$ cat src/rtl/ucode_mul_seq.sv
// rtl/ucode_mul_seq.sv - microcode multiply sequencer injecting MOV/ADD/SUB/NOT micro-ops
module ucode_mul_seq #(
    parameter int          CNT_W       = 32,
    parameter int          REG_W       = 4,
    parameter int          SCRATCH_REG = 15,
    parameter logic [31:0] NOP_INSTR   = {5'b11001, 27'b0}
) (
    input  logic             clk,
    input  logic             rst,
    input  logic             start_mul,
    output logic             mul_ready,
    input  logic [1:0]       mul_type,
    input  logic [REG_W-1:0] dest_reg,
    input  logic [REG_W-1:0] source_reg,
    input  logic [15:0]      immediate,
    input  logic [CNT_W-1:0] readDataSecond,
    input  logic [3:0]       flags_in,
    input  logic             stall,
    input  logic             flush,
    output logic [31:0]      output_instruction,
    output logic             mux_ctrl,
    output logic             mul_release,
    output logic [3:0]       flags_back_out,
    output logic             busy
);

    // Opcodes of the injected micro-ops
    localparam logic [6:0] OP_MOV  = 7'b0000000;
    localparam logic [6:0] OP_ADD  = 7'b0110001;
    localparam logic [6:0] OP_ADDS = 7'b0111001;
    localparam logic [6:0] OP_SUB  = 7'b0110010;
    localparam logic [6:0] OP_SUBI = 7'b0010010;
    localparam logic [6:0] OP_NOT  = 7'b0110110;

    // Register fields in the instruction word are four bits wide
    localparam logic [3:0] SCR_FLD = 4'(SCRATCH_REG);

    typedef enum logic [3:0] {
        S_IDLE,
        S_CLEAR,
        S_COPY0,
        S_COPY1,
        S_MOV,
        S_ADD,
        S_FIX_SUB,
        S_FIX_NOT,
        S_HALT
    } state_t;

    // Sequencer state and operands captured at acceptance
    state_t           state_q, state_d;
    logic [CNT_W-1:0] cnt_q, cnt_d;
    logic [REG_W-1:0] dest_q, dest_d;
    logic [REG_W-1:0] src_q, src_d;
    logic [3:0]       flags_q, flags_d;
    logic             neg_q, neg_d;
    logic             adds_q, adds_d;
    logic             via_scr_q, via_scr_d;

    // Registered outputs
    logic [31:0]      instr_q, instr_d;
    logic             mux_ctrl_q, mux_ctrl_d;
    logic             mul_release_q, mul_release_d;
    logic [3:0]       flags_back_q, flags_back_d;
    logic             ready_q, ready_d;
    logic             busy_q, busy_d;

    // Multiplier decode helpers
    logic [CNT_W-1:0] imm_ext;
    logic [CNT_W-1:0] mult_val;
    logic [CNT_W-1:0] mult_mag;
    logic             mult_neg;

    // Builds the micro-op a given state emits; idle and halt emit the NOP
    function automatic logic [31:0] encode(
        input state_t           st,
        input logic [REG_W-1:0] rd,
        input logic [REG_W-1:0] rn,
        input logic             via_scr,
        input logic             use_adds
    );
        logic [3:0] d;
        logic [3:0] s;
        logic [3:0] e;
        logic [6:0] add_op;
        d      = 4'(rd);
        s      = 4'(rn);
        e      = via_scr ? SCR_FLD : s;
        add_op = use_adds ? OP_ADDS : OP_ADD;
        case (st)
            S_CLEAR:   encode = {OP_SUB, d, d, d, 13'b0};
            S_COPY0:   encode = {OP_SUB, SCR_FLD, SCR_FLD, SCR_FLD, 13'b0};
            S_COPY1:   encode = {OP_ADD, SCR_FLD, SCR_FLD, s, 13'b0};
            S_MOV:     encode = {OP_MOV, d, 5'b0, 16'b0};
            S_ADD:     encode = {add_op, d, d, e, 13'b0};
            S_FIX_SUB: encode = {OP_SUBI, d, d, 1'b0, 16'd1};
            S_FIX_NOT: encode = {OP_NOT, d, d, 17'b0};
            default:   encode = NOP_INSTR;
        endcase
    endfunction

    // Next state, operand capture and next values of the registered outputs
    always_comb begin
        state_d   = state_q;
        cnt_d     = cnt_q;
        dest_d    = dest_q;
        src_d     = src_q;
        flags_d   = flags_q;
        neg_d     = neg_q;
        adds_d    = adds_q;
        via_scr_d = via_scr_q;

        imm_ext  = CNT_W'($signed(immediate));
        mult_val = mul_type[0] ? readDataSecond : imm_ext;
        mult_neg = mult_val[CNT_W-1];
        // The most negative value maps onto itself, which read unsigned is its magnitude
        mult_mag = mult_neg ? (~mult_val + CNT_W'(1)) : mult_val;

        if (flush && (state_q != S_IDLE)) begin
            state_d = S_IDLE;
        end else begin
            unique case (state_q)
                S_IDLE: begin
                    if (start_mul) begin
                        cnt_d     = mult_mag;
                        dest_d    = dest_reg;
                        src_d     = source_reg;
                        flags_d   = flags_in;
                        neg_d     = mult_neg;
                        adds_d    = mul_type[1];
                        via_scr_d = (dest_reg == source_reg);
                        if (mult_mag == '0) begin
                            state_d = S_CLEAR;
                        end else if (dest_reg == source_reg) begin
                            state_d = S_COPY0;
                        end else begin
                            state_d = S_MOV;
                        end
                    end
                end
                S_CLEAR:   if (!stall) state_d = S_HALT;
                S_COPY0:   if (!stall) state_d = S_COPY1;
                S_COPY1:   if (!stall) state_d = S_MOV;
                S_MOV:     if (!stall) state_d = S_ADD;
                S_ADD: begin
                    if (!stall) begin
                        cnt_d = cnt_q - CNT_W'(1);
                        if (cnt_q == CNT_W'(1)) begin
                            state_d = neg_q ? S_FIX_SUB : S_HALT;
                        end
                    end
                end
                S_FIX_SUB: if (!stall) state_d = S_FIX_NOT;
                S_FIX_NOT: if (!stall) state_d = S_HALT;
                S_HALT:    state_d = S_IDLE;
                default:   state_d = S_IDLE;
            endcase
        end

        // Outputs are registered against the state being entered
        instr_d       = encode(state_d, dest_d, src_d, via_scr_d, adds_d);
        mux_ctrl_d    = (state_d != S_IDLE) && (state_d != S_HALT);
        mul_release_d = (state_d == S_HALT);
        flags_back_d  = (state_d == S_HALT) ? flags_d : flags_back_q;
        ready_d       = (state_d == S_IDLE);
        busy_d        = (state_d != S_IDLE);
    end

    // State, captured operands and registered outputs
    always_ff @(posedge clk or negedge rst) begin
        if (!rst) begin
            state_q       <= S_IDLE;
            cnt_q         <= '0;
            dest_q        <= '0;
            src_q         <= '0;
            flags_q       <= '0;
            neg_q         <= 1'b0;
            adds_q        <= 1'b0;
            via_scr_q     <= 1'b0;
            instr_q       <= NOP_INSTR;
            mux_ctrl_q    <= 1'b0;
            mul_release_q <= 1'b0;
            flags_back_q  <= '0;
            ready_q       <= 1'b1;
            busy_q        <= 1'b0;
        end else begin
            state_q       <= state_d;
            cnt_q         <= cnt_d;
            dest_q        <= dest_d;
            src_q         <= src_d;
            flags_q       <= flags_d;
            neg_q         <= neg_d;
            adds_q        <= adds_d;
            via_scr_q     <= via_scr_d;
            instr_q       <= instr_d;
            mux_ctrl_q    <= mux_ctrl_d;
            mul_release_q <= mul_release_d;
            flags_back_q  <= flags_back_d;
            ready_q       <= ready_d;
            busy_q        <= busy_d;
        end
    end

    assign output_instruction = instr_q;
    assign mux_ctrl           = mux_ctrl_q;
    assign mul_release        = mul_release_q;
    assign flags_back_out     = flags_back_q;
    assign mul_ready          = ready_q;
    assign busy               = busy_q;

endmodule
$ cat config.mk
export PLATFORM = asap7
export DESIGN_NAME = ucode_mul_seq
export DESIGN_NICKNAME = d
export VERILOG_FILES = /design/src/rtl/ucode_mul_seq.sv
export SDC_FILE = /design/constraint.sdc
export NUM_CORES = 1
export LEC_CHECK = 0
export BUFFER_PORTS_ARGS = -buffer_cell BUFx2_ASAP7_75t_R
export CORE_AREA = 1 1 15.4 15.6
export CORNER = TC
export CTS_CLUSTER_DIAMETER = 25
export CTS_CLUSTER_SIZE = 8
export DETAILED_ROUTE_END_ITERATION = 8
export DIE_AREA = 0 0 16.4 16.6
export PLACE_DENSITY = 0.75
export SLEW_MARGIN = 20
export SYNTH_ARGS = -nofsm -noshare
export SYNTH_HDL_FRONTEND = slang
export SYNTH_SLANG_ARGS = --single-unit
$ cat constraint.sdc
# times in ps, capacitances in fF
create_clock -name clk -period 560 [get_ports clk]
set_input_delay 84 -clock clk [delete_from_list [all_inputs] [get_ports clk]]
set_output_delay 84 -clock clk [all_outputs]
set_load 2 [all_outputs]
==> qor.csv, run 1 <==
stage,metric,value,unit
placed_design,count of input and output buffers,94,
route,M4 wire length,219,um
placed_design,hpwl dp,1500,um
power,Pwr Total,0.000926,W
die,# rows,53,
sta,Max Freq,2.01,GHz
logic_synthesis,Post-Synthesis Cells,705,
logic_synthesis,synthesized flop and latch total,78,
logic_synthesis,Synth Cell Area,92.0,sq um
die,height of the die,16.6,um
cts,CTS root buf,BUFx4,
power,PwrDens,8470,nW/um^2
logic_synthesis,library cells used by synthesis,48,
sta,Fin Hold WS,35.0,ps
die,Placeable Area,206,sq um
die,Die Footprint,272,sq um
route,Avg WL per Cell,1.87,um
route,antenna-violating nets left,0,
setup_path,Crit path arrival time,545,ps
power,Leak Pwr,77.6,nW
layout,share of post-route cells with drive strength above 1,0.385,
sta,"Setup violations, final",0,
sta,Worst-Margin Slew,176,ps
route,vias,7192,
cts,Clock Path Buffers,2,
setup_path,Worst path max stage delay,46,ps
sta,"Hold Vio Cnt, Final",0,
logic_synthesis,register area share after synthesis,0.321,
grt,largest net degree at the start of global routing,53,
cts,CTS HTree Levels,3,
grt,first-pass GRT wire length,3070,um
cts,# Post-CTS Setup Buffers,0,
setup_path,crit end category,flip-flop,
power,Peak VDD IR,3.05,mV
cts,CTS Hold Bufs,0,
sta,pins over their slew limit,0,
route,TritonRoute pass-1 iters,4,
setup_path,CP Cell Sequence,BUFx2 -> BUFx6f -> BUFx6f -> OR3x1 -> OA21x2 -> OR3x2 -> OA31x2 -> XNOR2x2 -> AND5x1 -> AND4x2 -> AO31x2 -> AND2x2 -> AOI211x1 -> INVx4 -> OA21x2,
layout,fillcell total,1093,
cts,clk sink count,78,
grt,number of global-route vias before repair,6593,
cts,cts repair resizes,0,
route,Detailed Route WL,1890,um
logic_synthesis,"Avg Cell Area, Syn",0.131,sq um
flow_run,Max-Cap Viols,0,
grt,All-Layer GR Usage,0.0840,
cts,CTS tree,done,
setup_path,CP startpoint kind,input pin,
logic_synthesis,YS warnings,1,
hold_path,worst min path class,input pin to flip-flop,
cts,clock slew at reported path FFs,32,ps
setup_path,Crit Path Class,input pin to flip-flop,
die,I/O pin cnt,107,
layout,antenna diode count,0,
sta,Slew HR,0.450,
die,initial core utilization,0.448,
route,Vias/cell,7.11,
sta,Clock Skew,6.36,ps
setup_path,crit path max fanout,19,
sta,minimum clock period,497,ps
route,# DRC,0,
placed_design,gpl congestion,0.570,
sta,RSZ-0062 raised after global routing,no,
setup_path,WP data required,608,ps
run_status,outcome,completed,
layout,Area Growth Syn to Fin,18.8,%
cts,CTS Buf Count,9,
die,die width,16.4,um
cts,worst-skew pair later-pin latency,68,ps
route,routed length on M3,902,um
grt,grt ovf,0,
sta,fin crit share,0.888,
setup_path,"Max stage delay cell, worst path",OR3x2,
route,wl on M2,722,um
layout,# nets final,968,
route,initial DRC count,227,
logic make-up (layout without fill, tap and decap cells):
logic type                after synthesis  count (layout)  share of synthesized area
AOI/OAI and AO/OA                     246             246                      0.303
xor gates and xnor gates               24              24                     0.0418
buffers and inverters                 111             224                     0.0802
DFF                                    78              78                      0.321
other                                   2              90                   0.000951
and+or+nand+nor                       244             244                      0.252
registers in the layout, indices dropped and copies added (netlist names):
| signal | count |
|---|---|
| output_instruction | 20 |
| mul_release | 1 |
| busy | 1 |
| mux_ctrl | 1 |
| dest_q | 4 |
| cnt_q | 32 |
| adds_q | 1 |
| neg_q | 1 |
| via_scr_q | 1 |
| state_q | 3 |
| mul_ready | 1 |
| flags_q | 4 |
| flags_back_out | 4 |
| src_q | 4 |
cell usage after synthesis (all sizes together):
cell type | n | share of area
XNOR2 | 21 | 0.037
NAND2 | 44 | 0.042
AND4 | 27 | 0.030
AND2 | 40 | 0.039
AO221 | 1 | 0.0016
OA211 | 3 | 0.0038
OA21 | 60 | 0.067
NAND3 | 1 | 0.0017
AO33 | 1 | 0.0016
TIELO | 1 | 0.00048
DFFASRHQN | 78 | 0.32
AOI221 | 1 | 0.0022
AO31 | 2 | 0.0051
OR2 | 24 | 0.024
NOR2 | 31 | 0.029
AO211 | 4 | 0.010
NOR3 | 7 | 0.012
OAI22 | 10 | 0.016
AND5 | 8 | 0.012
BUF | 60 | 0.055
AND3 | 28 | 0.027
INV | 51 | 0.025
OA22 | 2 | 0.0032
TIEHI | 1 | 0.00048
OR3 | 17 | 0.016
AOI211 | 4 | 0.0076
AO32 | 9 | 0.011
OR4 | 14 | 0.016
AOI21 | 31 | 0.039
OR5 | 3 | 0.0038
OA31 | 9 | 0.021
AOI22 | 10 | 0.016
AO21 | 89 | 0.085
OAI21 | 6 | 0.0076
XOR2 | 3 | 0.0052
AO22 | 4 | 0.0057
metrics by stage:
step	setup TNS [ps]	cell area, sq um	setup slack, ps	utilization	cells
5_1_grt	0	109	56.3	0.532	1012
4_1_cts	0	109	68.6	0.532	1012
2_1_floorplan	0	95.9	24.8	-	793
6_report	0	109	62.7	0.532	1012
3_5_place_dp	-0.0549	107	-0.0284	0.520	996
3_3_place_gp	0	107	2.77	0.520	996
cells in the final DEF, fill, tap and decap left out, drive strengths merged, types with 28 or more instances in the layout:
master     netlist  final
DFFASRHQN       78     78
TIEHI            1     78
AND2            40     40
AO21            89     89
NAND2           44     44
OA21            60     60
AND3            28     28
BUF             60    166
INV             51     55
NOR2            31     31
AOI21           31     31
path summary, 6_finish.rpt:
| kind | start | end | slack [ps] | cells past startpoint |
|---|---|---|---|---|
| worst max-delay path | mul_type[0] | output_instruction[22]$_DFF_PN0_ | 63 | 15 |
| worst min-delay path | flags_in[0] | flags_q[0]$_DFF_PN0_ | 35 | 2 |
| worst max register to register | cnt_q[8]$_DFFE_PN0P_ | output_instruction[15]$_DFF_PN0_ | 93 | 12 |
| worst min register to register | cnt_q[3]$_DFFE_PN0P_ | cnt_q[3]$_DFFE_PN0P_ | 57 | 1 |
| max in group asynchronous | rst | cnt_q[12]$_DFFE_PN0P_ | 377 | 2 |
| min in group asynchronous | rst | output_instruction[17]$_DFF_PN0_ | 46 | 1 |
power breakdown:
part / switching [W] / internal [W] / leakage [nW]
Combinational: 0.000245 / 0.000242 / 62.0
Clock: 0.0000731 / 0.0000394 / 2.25
Sequential: 0.0000636 / 0.000263 / 13.3
Total: 0.000381 / 0.000544 / 77.6
critical path: cells and delay by family:
kind,cells,cell delay [ps]
compound gates,5,128
xor+xnor,1,30
buf+inv,4,98
simple gates,5,198
final cells by class:
| cell class | count | area [sq um] | share of cell area |
|---|---|---|---|
| clock inverter | 7 | 1.49 | 0.0136 |
| inverter | 51 | 2.32 | 0.0212 |
| clock buffer | 9 | 0.919 | 0.00840 |
| tie | 90 | 3.94 | 0.0360 |
| tap | 106 | 3.09 | 0.0283 |
| timing repair buffer | 157 | 13.0 | 0.119 |
| multi-input combinational | 514 | 55.0 | 0.503 |
| sequential | 78 | 29.6 | 0.271 |
routing by layer:
metal  global-route usage  vias up  part of all wire
M1                      -     2794                 -
M2                  0.202     3923              0.38
M3                  0.162      434              0.48
M4                 0.0273       41              0.12
M5                 0.0202        0             0.025
M6                      0        0                 0
M7                      0        -                 0
Note: power is estimated with default switching activity, not from simulation.
==> run 2, diff against run 1 <==
--- a/config.mk
+++ b/config.mk
@@ -5,14 +5,15 @@
 export SDC_FILE = /design/constraint.sdc
 export NUM_CORES = 1
 export LEC_CHECK = 0
+export ABC_AREA = 1
 export BUFFER_PORTS_ARGS = -buffer_cell BUFx2_ASAP7_75t_R
-export CORE_AREA = 1 1 15.4 15.6
+export CORE_AREA = 1 1 16.6 16.8
 export CORNER = TC
 export CTS_CLUSTER_DIAMETER = 25
 export CTS_CLUSTER_SIZE = 8
 export DETAILED_ROUTE_END_ITERATION = 8
-export DIE_AREA = 0 0 16.4 16.6
-export PLACE_DENSITY = 0.75
+export DIE_AREA = 0 0 17.6 17.8
+export PLACE_DENSITY = 0.74
 export SLEW_MARGIN = 20
 export SYNTH_ARGS = -nofsm -noshare
 export SYNTH_HDL_FRONTEND = slang
==> run 2 against run 1 <==
Effect of this change:
- flip-flop and latch count unchanged
- final cell count increased by 21%
- final area increased by 12%
- hold slack improved by 3.4 ps
- via count increased by 8.9%
- clock skew decreased by 0.39 ps
- highest routed layer unchanged
- critical endpoint is now output_instruction[24]$_DFF_PN0_
==> qor.csv, run 2 <==
stage,metric,value,unit
route,routed length on M3,1020,um
layout,Largest register FFs,32,
cts,CTS HTree Levels,3,
logic_synthesis,register area share after synthesis,0.274,
setup_path,CP Cell Sequence,BUFx3 -> BUFx6f -> NOR2x1 -> NOR2x1 -> NAND2x1 -> NOR2x1 -> NAND2x1 -> NOR2x1 -> AOI21x1 -> AOI21x1 -> NAND2x1 -> INVx1 -> NAND3x1 -> OAI21x1 -> AOI21x1 -> INVx4 -> NOR2x2 -> NOR2x1 -> NOR2x1,
sta,RSZ-0062 raised after global routing,no,
route,Avg WL per Cell,1.68,um
logic_synthesis,ys async rst share,1.00,
cts,Clock Path Buffers,2,
route,initial DRC count,144,
cts,# Post-CTS Setup Buffers,0,
route,Vias/cell,6.41,
logic_synthesis,synth cell count leaders,"NOR2x1 (143), INVx1 (137), NAND2x1 (124)",
die,# rows,58,
sta,Max Freq,2.04,GHz
cts,CTS Hold Bufs,0,
power,Peak VDD IR,3.46,mV
route,top sig layer,M5,
layout,Biggest register,cnt_q,
route,M4 wire length,184,um
logic_synthesis,dominant cell type by area after synthesis,DFFASRHQNx1,
setup_path,Crit Path Class,input pin to flip-flop,
layout,share of post-route cells with drive strength above 1,0.214,
die,height of the die,17.8,um
logic_synthesis,Synth top area share,0.274,
setup_path,Crit path arrival time,537,ps
power,PwrDens,7960,nW/um^2
setup_path,CP startpoint,mul_type[0],
setup_path,Reg2Reg Setup Slack,104,ps
die,Die Footprint,313,sq um
flow_run,Max-Cap Viols,0,
logic_synthesis,leading post-synthesis cells by cell area,"DFFASRHQNx1 (27%), NOR2x1 (12%), NAND2x1 (10%), OAI21x1 (7.4%), AO21x1 (7.3%)",
sta,minimum clock period,491,ps
sta,"Setup violations, final",0,
setup_path,Critical Path Sink,output_instruction[24]$_DFF_PN0_,
cts,CTS tree,done,
sta,Slew HR,0.473,
layout,antenna diode count,0,
logic_synthesis,Simple-Gate Fraction of Synth Area,0.374,
cts,CTS Buf Count,9,
route,vias,7832,
placed_design,gpl congestion,0.547,
route,antenna-violating nets left,0,
setup_path,Worst path max stage delay,33,ps
hold_path,worst min path class,input pin to flip-flop,
setup_path,"CP delay by family, top",simple AND/OR/NAND/NOR gates,
sta,Fin Hold WS,38.4,ps
setup_path,r2r worst-path depth,11,
setup_path,crit end category,flip-flop,
setup_path,cell depth of the worst setup path,19,
route,wl on M2,806,um
setup_path,WP buf/inv,4,
logic_synthesis,YS warnings,1,
run_status,outcome,completed,
setup_path,Reg-to-Reg End,output_instruction[24]$_DFF_PN0_,
placed_design,count of input and output buffers,94,
cts,clock slew at reported path FFs,28,ps
logic_synthesis,"count leader, synth",NOR2x1,
logic_synthesis,largest family of logic cells by synthesized area,simple AND/OR/NAND/NOR gates,
layout,Area Growth Syn to Fin,13.4,%
sta,fin crit share,0.877,
placed_design,hpwl dp,1710,um
logic_synthesis,library cells used by synthesis,36,
die,die width,17.6,um
logic_synthesis,"Avg Cell Area, Syn",0.116,sq um
setup_path,CP startpoint kind,input pin,
die,initial core utilization,0.443,
route,Detailed Route WL,2060,um
sta,Worst-Margin Slew,169,ps
logic_synthesis,most used flip-flop cell after synthesis,DFFASRHQNx1,
cts,CTS root buf,BUFx4,
logic_synthesis,xor-xnor portion of the synthesized cell area,0.0269,
logic_synthesis,synthesized flop and latch total,78,
die,I/O pin cnt,107,
sta,pins over their slew limit,0,
layout,fillcell total,1278,
layout,"leading cell types in the layout, fill and taps excluded","NOR2x1 (143), INVx1 (137), NAND2x1 (124), BUFx2 (93), AO21x1 (90)",
route,# DRC,0,
setup_path,FF-to-FF Start,state_q[2]$_DFF_PN0_,
cts,worst-skew pair later-pin latency,66,ps
grt,grt ovf,0,
grt,All-Layer GR Usage,0.0808,
placed_design,Placed Instances,1206,
hold_path,Worst Hold Path Cells,2,
cts,clk sink count,78,
layout,# nets final,1168,
layout,Finished Layout Cells,1222,
grt,first-pass GRT wire length,3390,um
logic_synthesis,Synth Cell Area,108,sq um
power,Pwr Total,0.000975,W
power,Leak Pwr,79.5,nW
cts,cts repair resizes,0,
grt,largest net degree at the start of global routing,43,
route,TritonRoute pass-1 iters,3,
logic_synthesis,Post-Synthesis Cells,932,
logic_synthesis,adder-cell share of the synthesized area,0,
layout,"most common cell after layout, fill and taps aside",NOR2x1,
logic_synthesis,compound-gate portion of the synthesized area,0.225,
grt,number of global-route vias before repair,7314,
sta,"Hold Vio Cnt, Final",0,
sta,Clock Skew,5.96,ps
die,Placeable Area,244,sq um
setup_path,Critical Path Most Common Cell,NOR2x1,
setup_path,"Max stage delay cell, worst path",NAND2x1,
setup_path,crit path max fanout,12,
setup_path,WP data required,606,ps
[run 2: report_power, final]
group | internal, W | switching [W]
Sequential | 0.000262 | 0.0000597
Combinational | 0.000229 | 0.000316
Clock | 0.0000380 | 0.0000698
Total | 0.000529 | 0.000446
[run 2: worst min path at each step]
stage                     startpoint                    end
6_report                 flags_in[1]   flags_q[1]$_DFF_PN0_
2_1_floorplan   cnt_q[1]$_DFFE_PN0P_   cnt_q[1]$_DFFE_PN0P_
3_5_place_dp    cnt_q[3]$_DFFE_PN0P_   cnt_q[3]$_DFFE_PN0P_
4_1_cts                  flags_in[1]   flags_q[1]$_DFF_PN0_
5_1_grt                  flags_in[3]   flags_q[3]$_DFF_PN0_
3_3_place_gp   cnt_q[16]$_DFFE_PN0P_  cnt_q[16]$_DFFE_PN0P_
[run 2: metrics by stage]
step	area [sq um]	utilization	worst slack, ps	setup TNS, ps
floorplan	112	-	73.4	0
global placement	120	0.493	8.11	0
detailed placement	120	0.493	-2.16	-4.95
CTS	122	0.503	72.7	0
global route	122	0.503	53.1	0
finish	122	0.503	69.1	0
[run 2: area by class of cell]
cell class | count | area, sq um | area share
Sequential cell | 78 | 29.6 | 0.242
Tap cell | 116 | 3.38 | 0.0276
Clock inverter | 7 | 1.43 | 0.0117
Multi-Input combinational cell | 664 | 67.5 | 0.551
Clock buffer | 9 | 0.919 | 0.00751
Tie cell | 90 | 3.94 | 0.0322
Timing Repair Buffer | 119 | 9.52 | 0.0778
Inverter | 139 | 6.15 | 0.0503
[run 2: cell families (layout without fill, tap and decap cells)]
group,Yosys count,count (layout)
and+or+nand+nor,416,416
AOI/OAI and AO/OA,230,230
buffers and inverters,188,274
DFF,78,78
xor gates and xnor gates,18,18
other,2,90
[run 2: per-layer routing]
metal	vias up	global-route usage
M7	-	0
M6	0	0
M5	0	0.0173
M4	51	0.0204
M3	369	0.162
M2	4196	0.195
M1	3216	-
==> run 3, diff against run 2 <==
--- a/config.mk
+++ b/config.mk
@@ -7,13 +7,16 @@
 export LEC_CHECK = 0
 export ABC_AREA = 1
 export BUFFER_PORTS_ARGS = -buffer_cell BUFx2_ASAP7_75t_R
-export CORE_AREA = 1 1 16.6 16.8
+export CAP_MARGIN = 20
+export CELL_PAD_IN_SITES_DETAIL_PLACEMENT = 2
+export CELL_PAD_IN_SITES_GLOBAL_PLACEMENT = 2
+export CORE_AREA = 1 1 18 18.2
 export CORNER = TC
 export CTS_CLUSTER_DIAMETER = 25
 export CTS_CLUSTER_SIZE = 8
 export DETAILED_ROUTE_END_ITERATION = 8
-export DIE_AREA = 0 0 17.6 17.8
-export PLACE_DENSITY = 0.74
+export DIE_AREA = 0 0 19 19.2
+export PLACE_DENSITY = 0.91
 export SLEW_MARGIN = 20
 export SYNTH_ARGS = -nofsm -noshare
 export SYNTH_HDL_FRONTEND = slang
==> run 3 against run 2 <==
Effect of this change:
- die area rose by 16%
- sequential power barely moved
- critical path type unchanged
- critical endpoint is now output_instruction[14]$_DFF_PN0_
- final cell count rose by 1.7%
==> qor.csv, run 3 (synthesis results as in run 2) <==
stage,metric,value,unit
run_status,outcome,completed,
cts,Clock Path Buffers,2,
route,Vias/cell,6.66,
layout,Largest register FFs,32,
setup_path,WP data required,620,ps
setup_path,Worst path max stage delay,43,ps
setup_path,Critical Path Most Common Cell,NAND3x1,
power,internal cell power,0.000539,W
sta,"Setup violations, final",0,
grt,All-Layer GR Usage,0.0933,
layout,"leading cell types in the layout, fill and taps excluded","NOR2x1 (143), INVx1 (137), NAND2x1 (124), BUFx2 (93), AO21x1 (90)",
layout,# nets final,1179,
setup_path,crit path max fanout,15,
power,Comb pwr share,0.566,
layout,share of post-route cells with drive strength above 1,0.222,
die,die width,19,um
route,vias,8280,
cts,# Post-CTS Setup Buffers,0,
setup_path,"CP delay by family, top",simple AND/OR/NAND/NOR gates,
cts,CTS tree,done,
placed_design,hpwl dp,2280,um
power,PwrDens,8110,nW/um^2
die,# rows,63,
setup_path,Crit path arrival time,564,ps
grt,first-pass GRT wire length,4320,um
cts,CTS Buf Count,9,
route,# DRC,0,
route,Avg WL per Cell,2.21,um
layout,Biggest register,cnt_q,
layout,Final Cell Area,123,sq um
cts,CTS HTree Levels,3,
cts,CTS root buf,BUFx4,
grt,largest net degree at the start of global routing,41,
placed_design,gpl congestion,0.553,
power,Switching Share,0.460,
sta,Max Freq,1.98,GHz
die,I/O pin cnt,107,
sta,minimum clock period,504,ps
hold_path,worst min path class,input pin to flip-flop,
sta,setup ws final,55.7,ps
placed_design,placed inst area,121,sq um
setup_path,Crit Path Class,input pin to flip-flop,
layout,final cell utilization of the core,0.427,
setup_path,CP startpoint kind,input pin,
route,Detailed Route WL,2750,um
layout,Area Growth Syn to Fin,14.3,%
setup_path,crit end category,flip-flop,
layout,"most common cell after layout, fill and taps aside",NOR2x1,
sta,pins over their slew limit,0,
power,NetSw,0.000460,W
power,Leak Pwr,81.0,nW
grt,number of global-route vias before repair,8227,
die,initial core utilization,0.374,
cts,worst-skew pair later-pin latency,66,ps
sta,"Hold Vio Cnt, Final",0,
sta,Fin Hold WS,38.4,ps
die,height of the die,19.2,um
setup_path,"Max stage delay cell, worst path",INVx1,
sta,Slew HR,0.436,
route,TritonRoute pass-1 iters,3,
sta,RSZ-0062 raised after global routing,no,
grt,grt ovf,0,
die,Die Footprint,365,sq um
cts,clock slew at reported path FFs,26,ps
power,Peak VDD IR,1.86,mV
sta,Clock Skew,4.68,ps
die,Placeable Area,288,sq um
sta,fin crit share,0.901,
route,antenna-violating nets left,0,
placed_design,count of input and output buffers,94,
route,initial DRC count,95,
layout,antenna diode count,0,
setup_path,WP buf/inv,4,
setup_path,CP Cell Sequence,BUFx3 -> BUFx6f -> BUFx3 -> NAND2x1 -> NAND3x1 -> NOR2x1 -> AND2x2 -> NAND2x1 -> OAI21x1 -> AOI21x1 -> NOR2x1 -> NAND2x1 -> NOR2x1 -> NAND3x1 -> AOI21x1 -> OAI21x1 -> INVx1 -> NAND3x1 -> NAND3x1,
power,Reg power frac,0.324,
cts,clk sink count,78,
placed_design,pre-CTS setup slack,-14.0,ps
sta,Worst-Margin Slew,180,ps
cts,CTS Hold Bufs,0,
cts,cts repair resizes,0,
power,Clock Power Share,0.110,
flow_run,Max-Cap Viols,0,
-- run 3: changes by cell type in the layout (fill, tap and decap cells not counted), sizes merged --
cell / delta
BUF: +13
CKINVDC: -2
-- run 3: power groups by stage --
stage                     Clock (W)  Combinational, W  Sequential, W
after floorplan                   0          0.000477       0.000316
after global placement            0          0.000550       0.000326
after detailed placement          0          0.000563       0.000328
after CTS                  0.000113          0.000566       0.000324
after global routing       0.000118          0.000594       0.000329
final                      0.000110          0.000565       0.000324
-- run 3: worst paths after layout --
check                                       from                          endpoint  slack [ps]  cells after the start
max                                  mul_type[0]  output_instruction[14]$_DFF_PN0_          56                     19
max reg2reg                 state_q[2]$_DFF_PN0_  output_instruction[23]$_DFF_PN0_          85                     11
max in group asynchronous                    rst             cnt_q[12]$_DFFE_PN0P_         379                      2
min in group asynchronous                    rst               dest_q[1]$_DFF_PN0_          44                      1
min reg2reg                cnt_q[16]$_DFFE_PN0P_             cnt_q[16]$_DFFE_PN0P_          60                      1
min                                  flags_in[2]              flags_q[2]$_DFF_PN0_          38                      2
-- run 3: per-layer routing --
layer / GRT usage / wire [um]
M3: 0.208 / 1460
M2: 0.204 / 1050
M5: 0.0220 / 71
M7: 0 / 0
M6: 0 / 0
M4: 0.0165 / 166
-- run 3: through the flow --
step	TNS (ps)	total power, W	cells
after CTS	0	0.00100	1243
after global placement	0	0.000876	1227
after floorplan	0	0.000793	1020
final	0	0.000999	1243
after global routing	0	0.00104	1243
after detailed placement	-127	0.000891	1227
-- run 3: layout make-up --
cell class | count | area [sq um]
Clock buffer | 11 | 1.27
Clock inverter | 5 | 0.714
Fill cell | 1921 | 165
Inverter | 139 | 6.15
Multi-Input combinational cell | 664 | 67.5
Sequential cell | 78 | 29.6
Tap cell | 126 | 3.67
Tie cell | 90 | 3.94
Timing Repair Buffer | 130 | 10.5
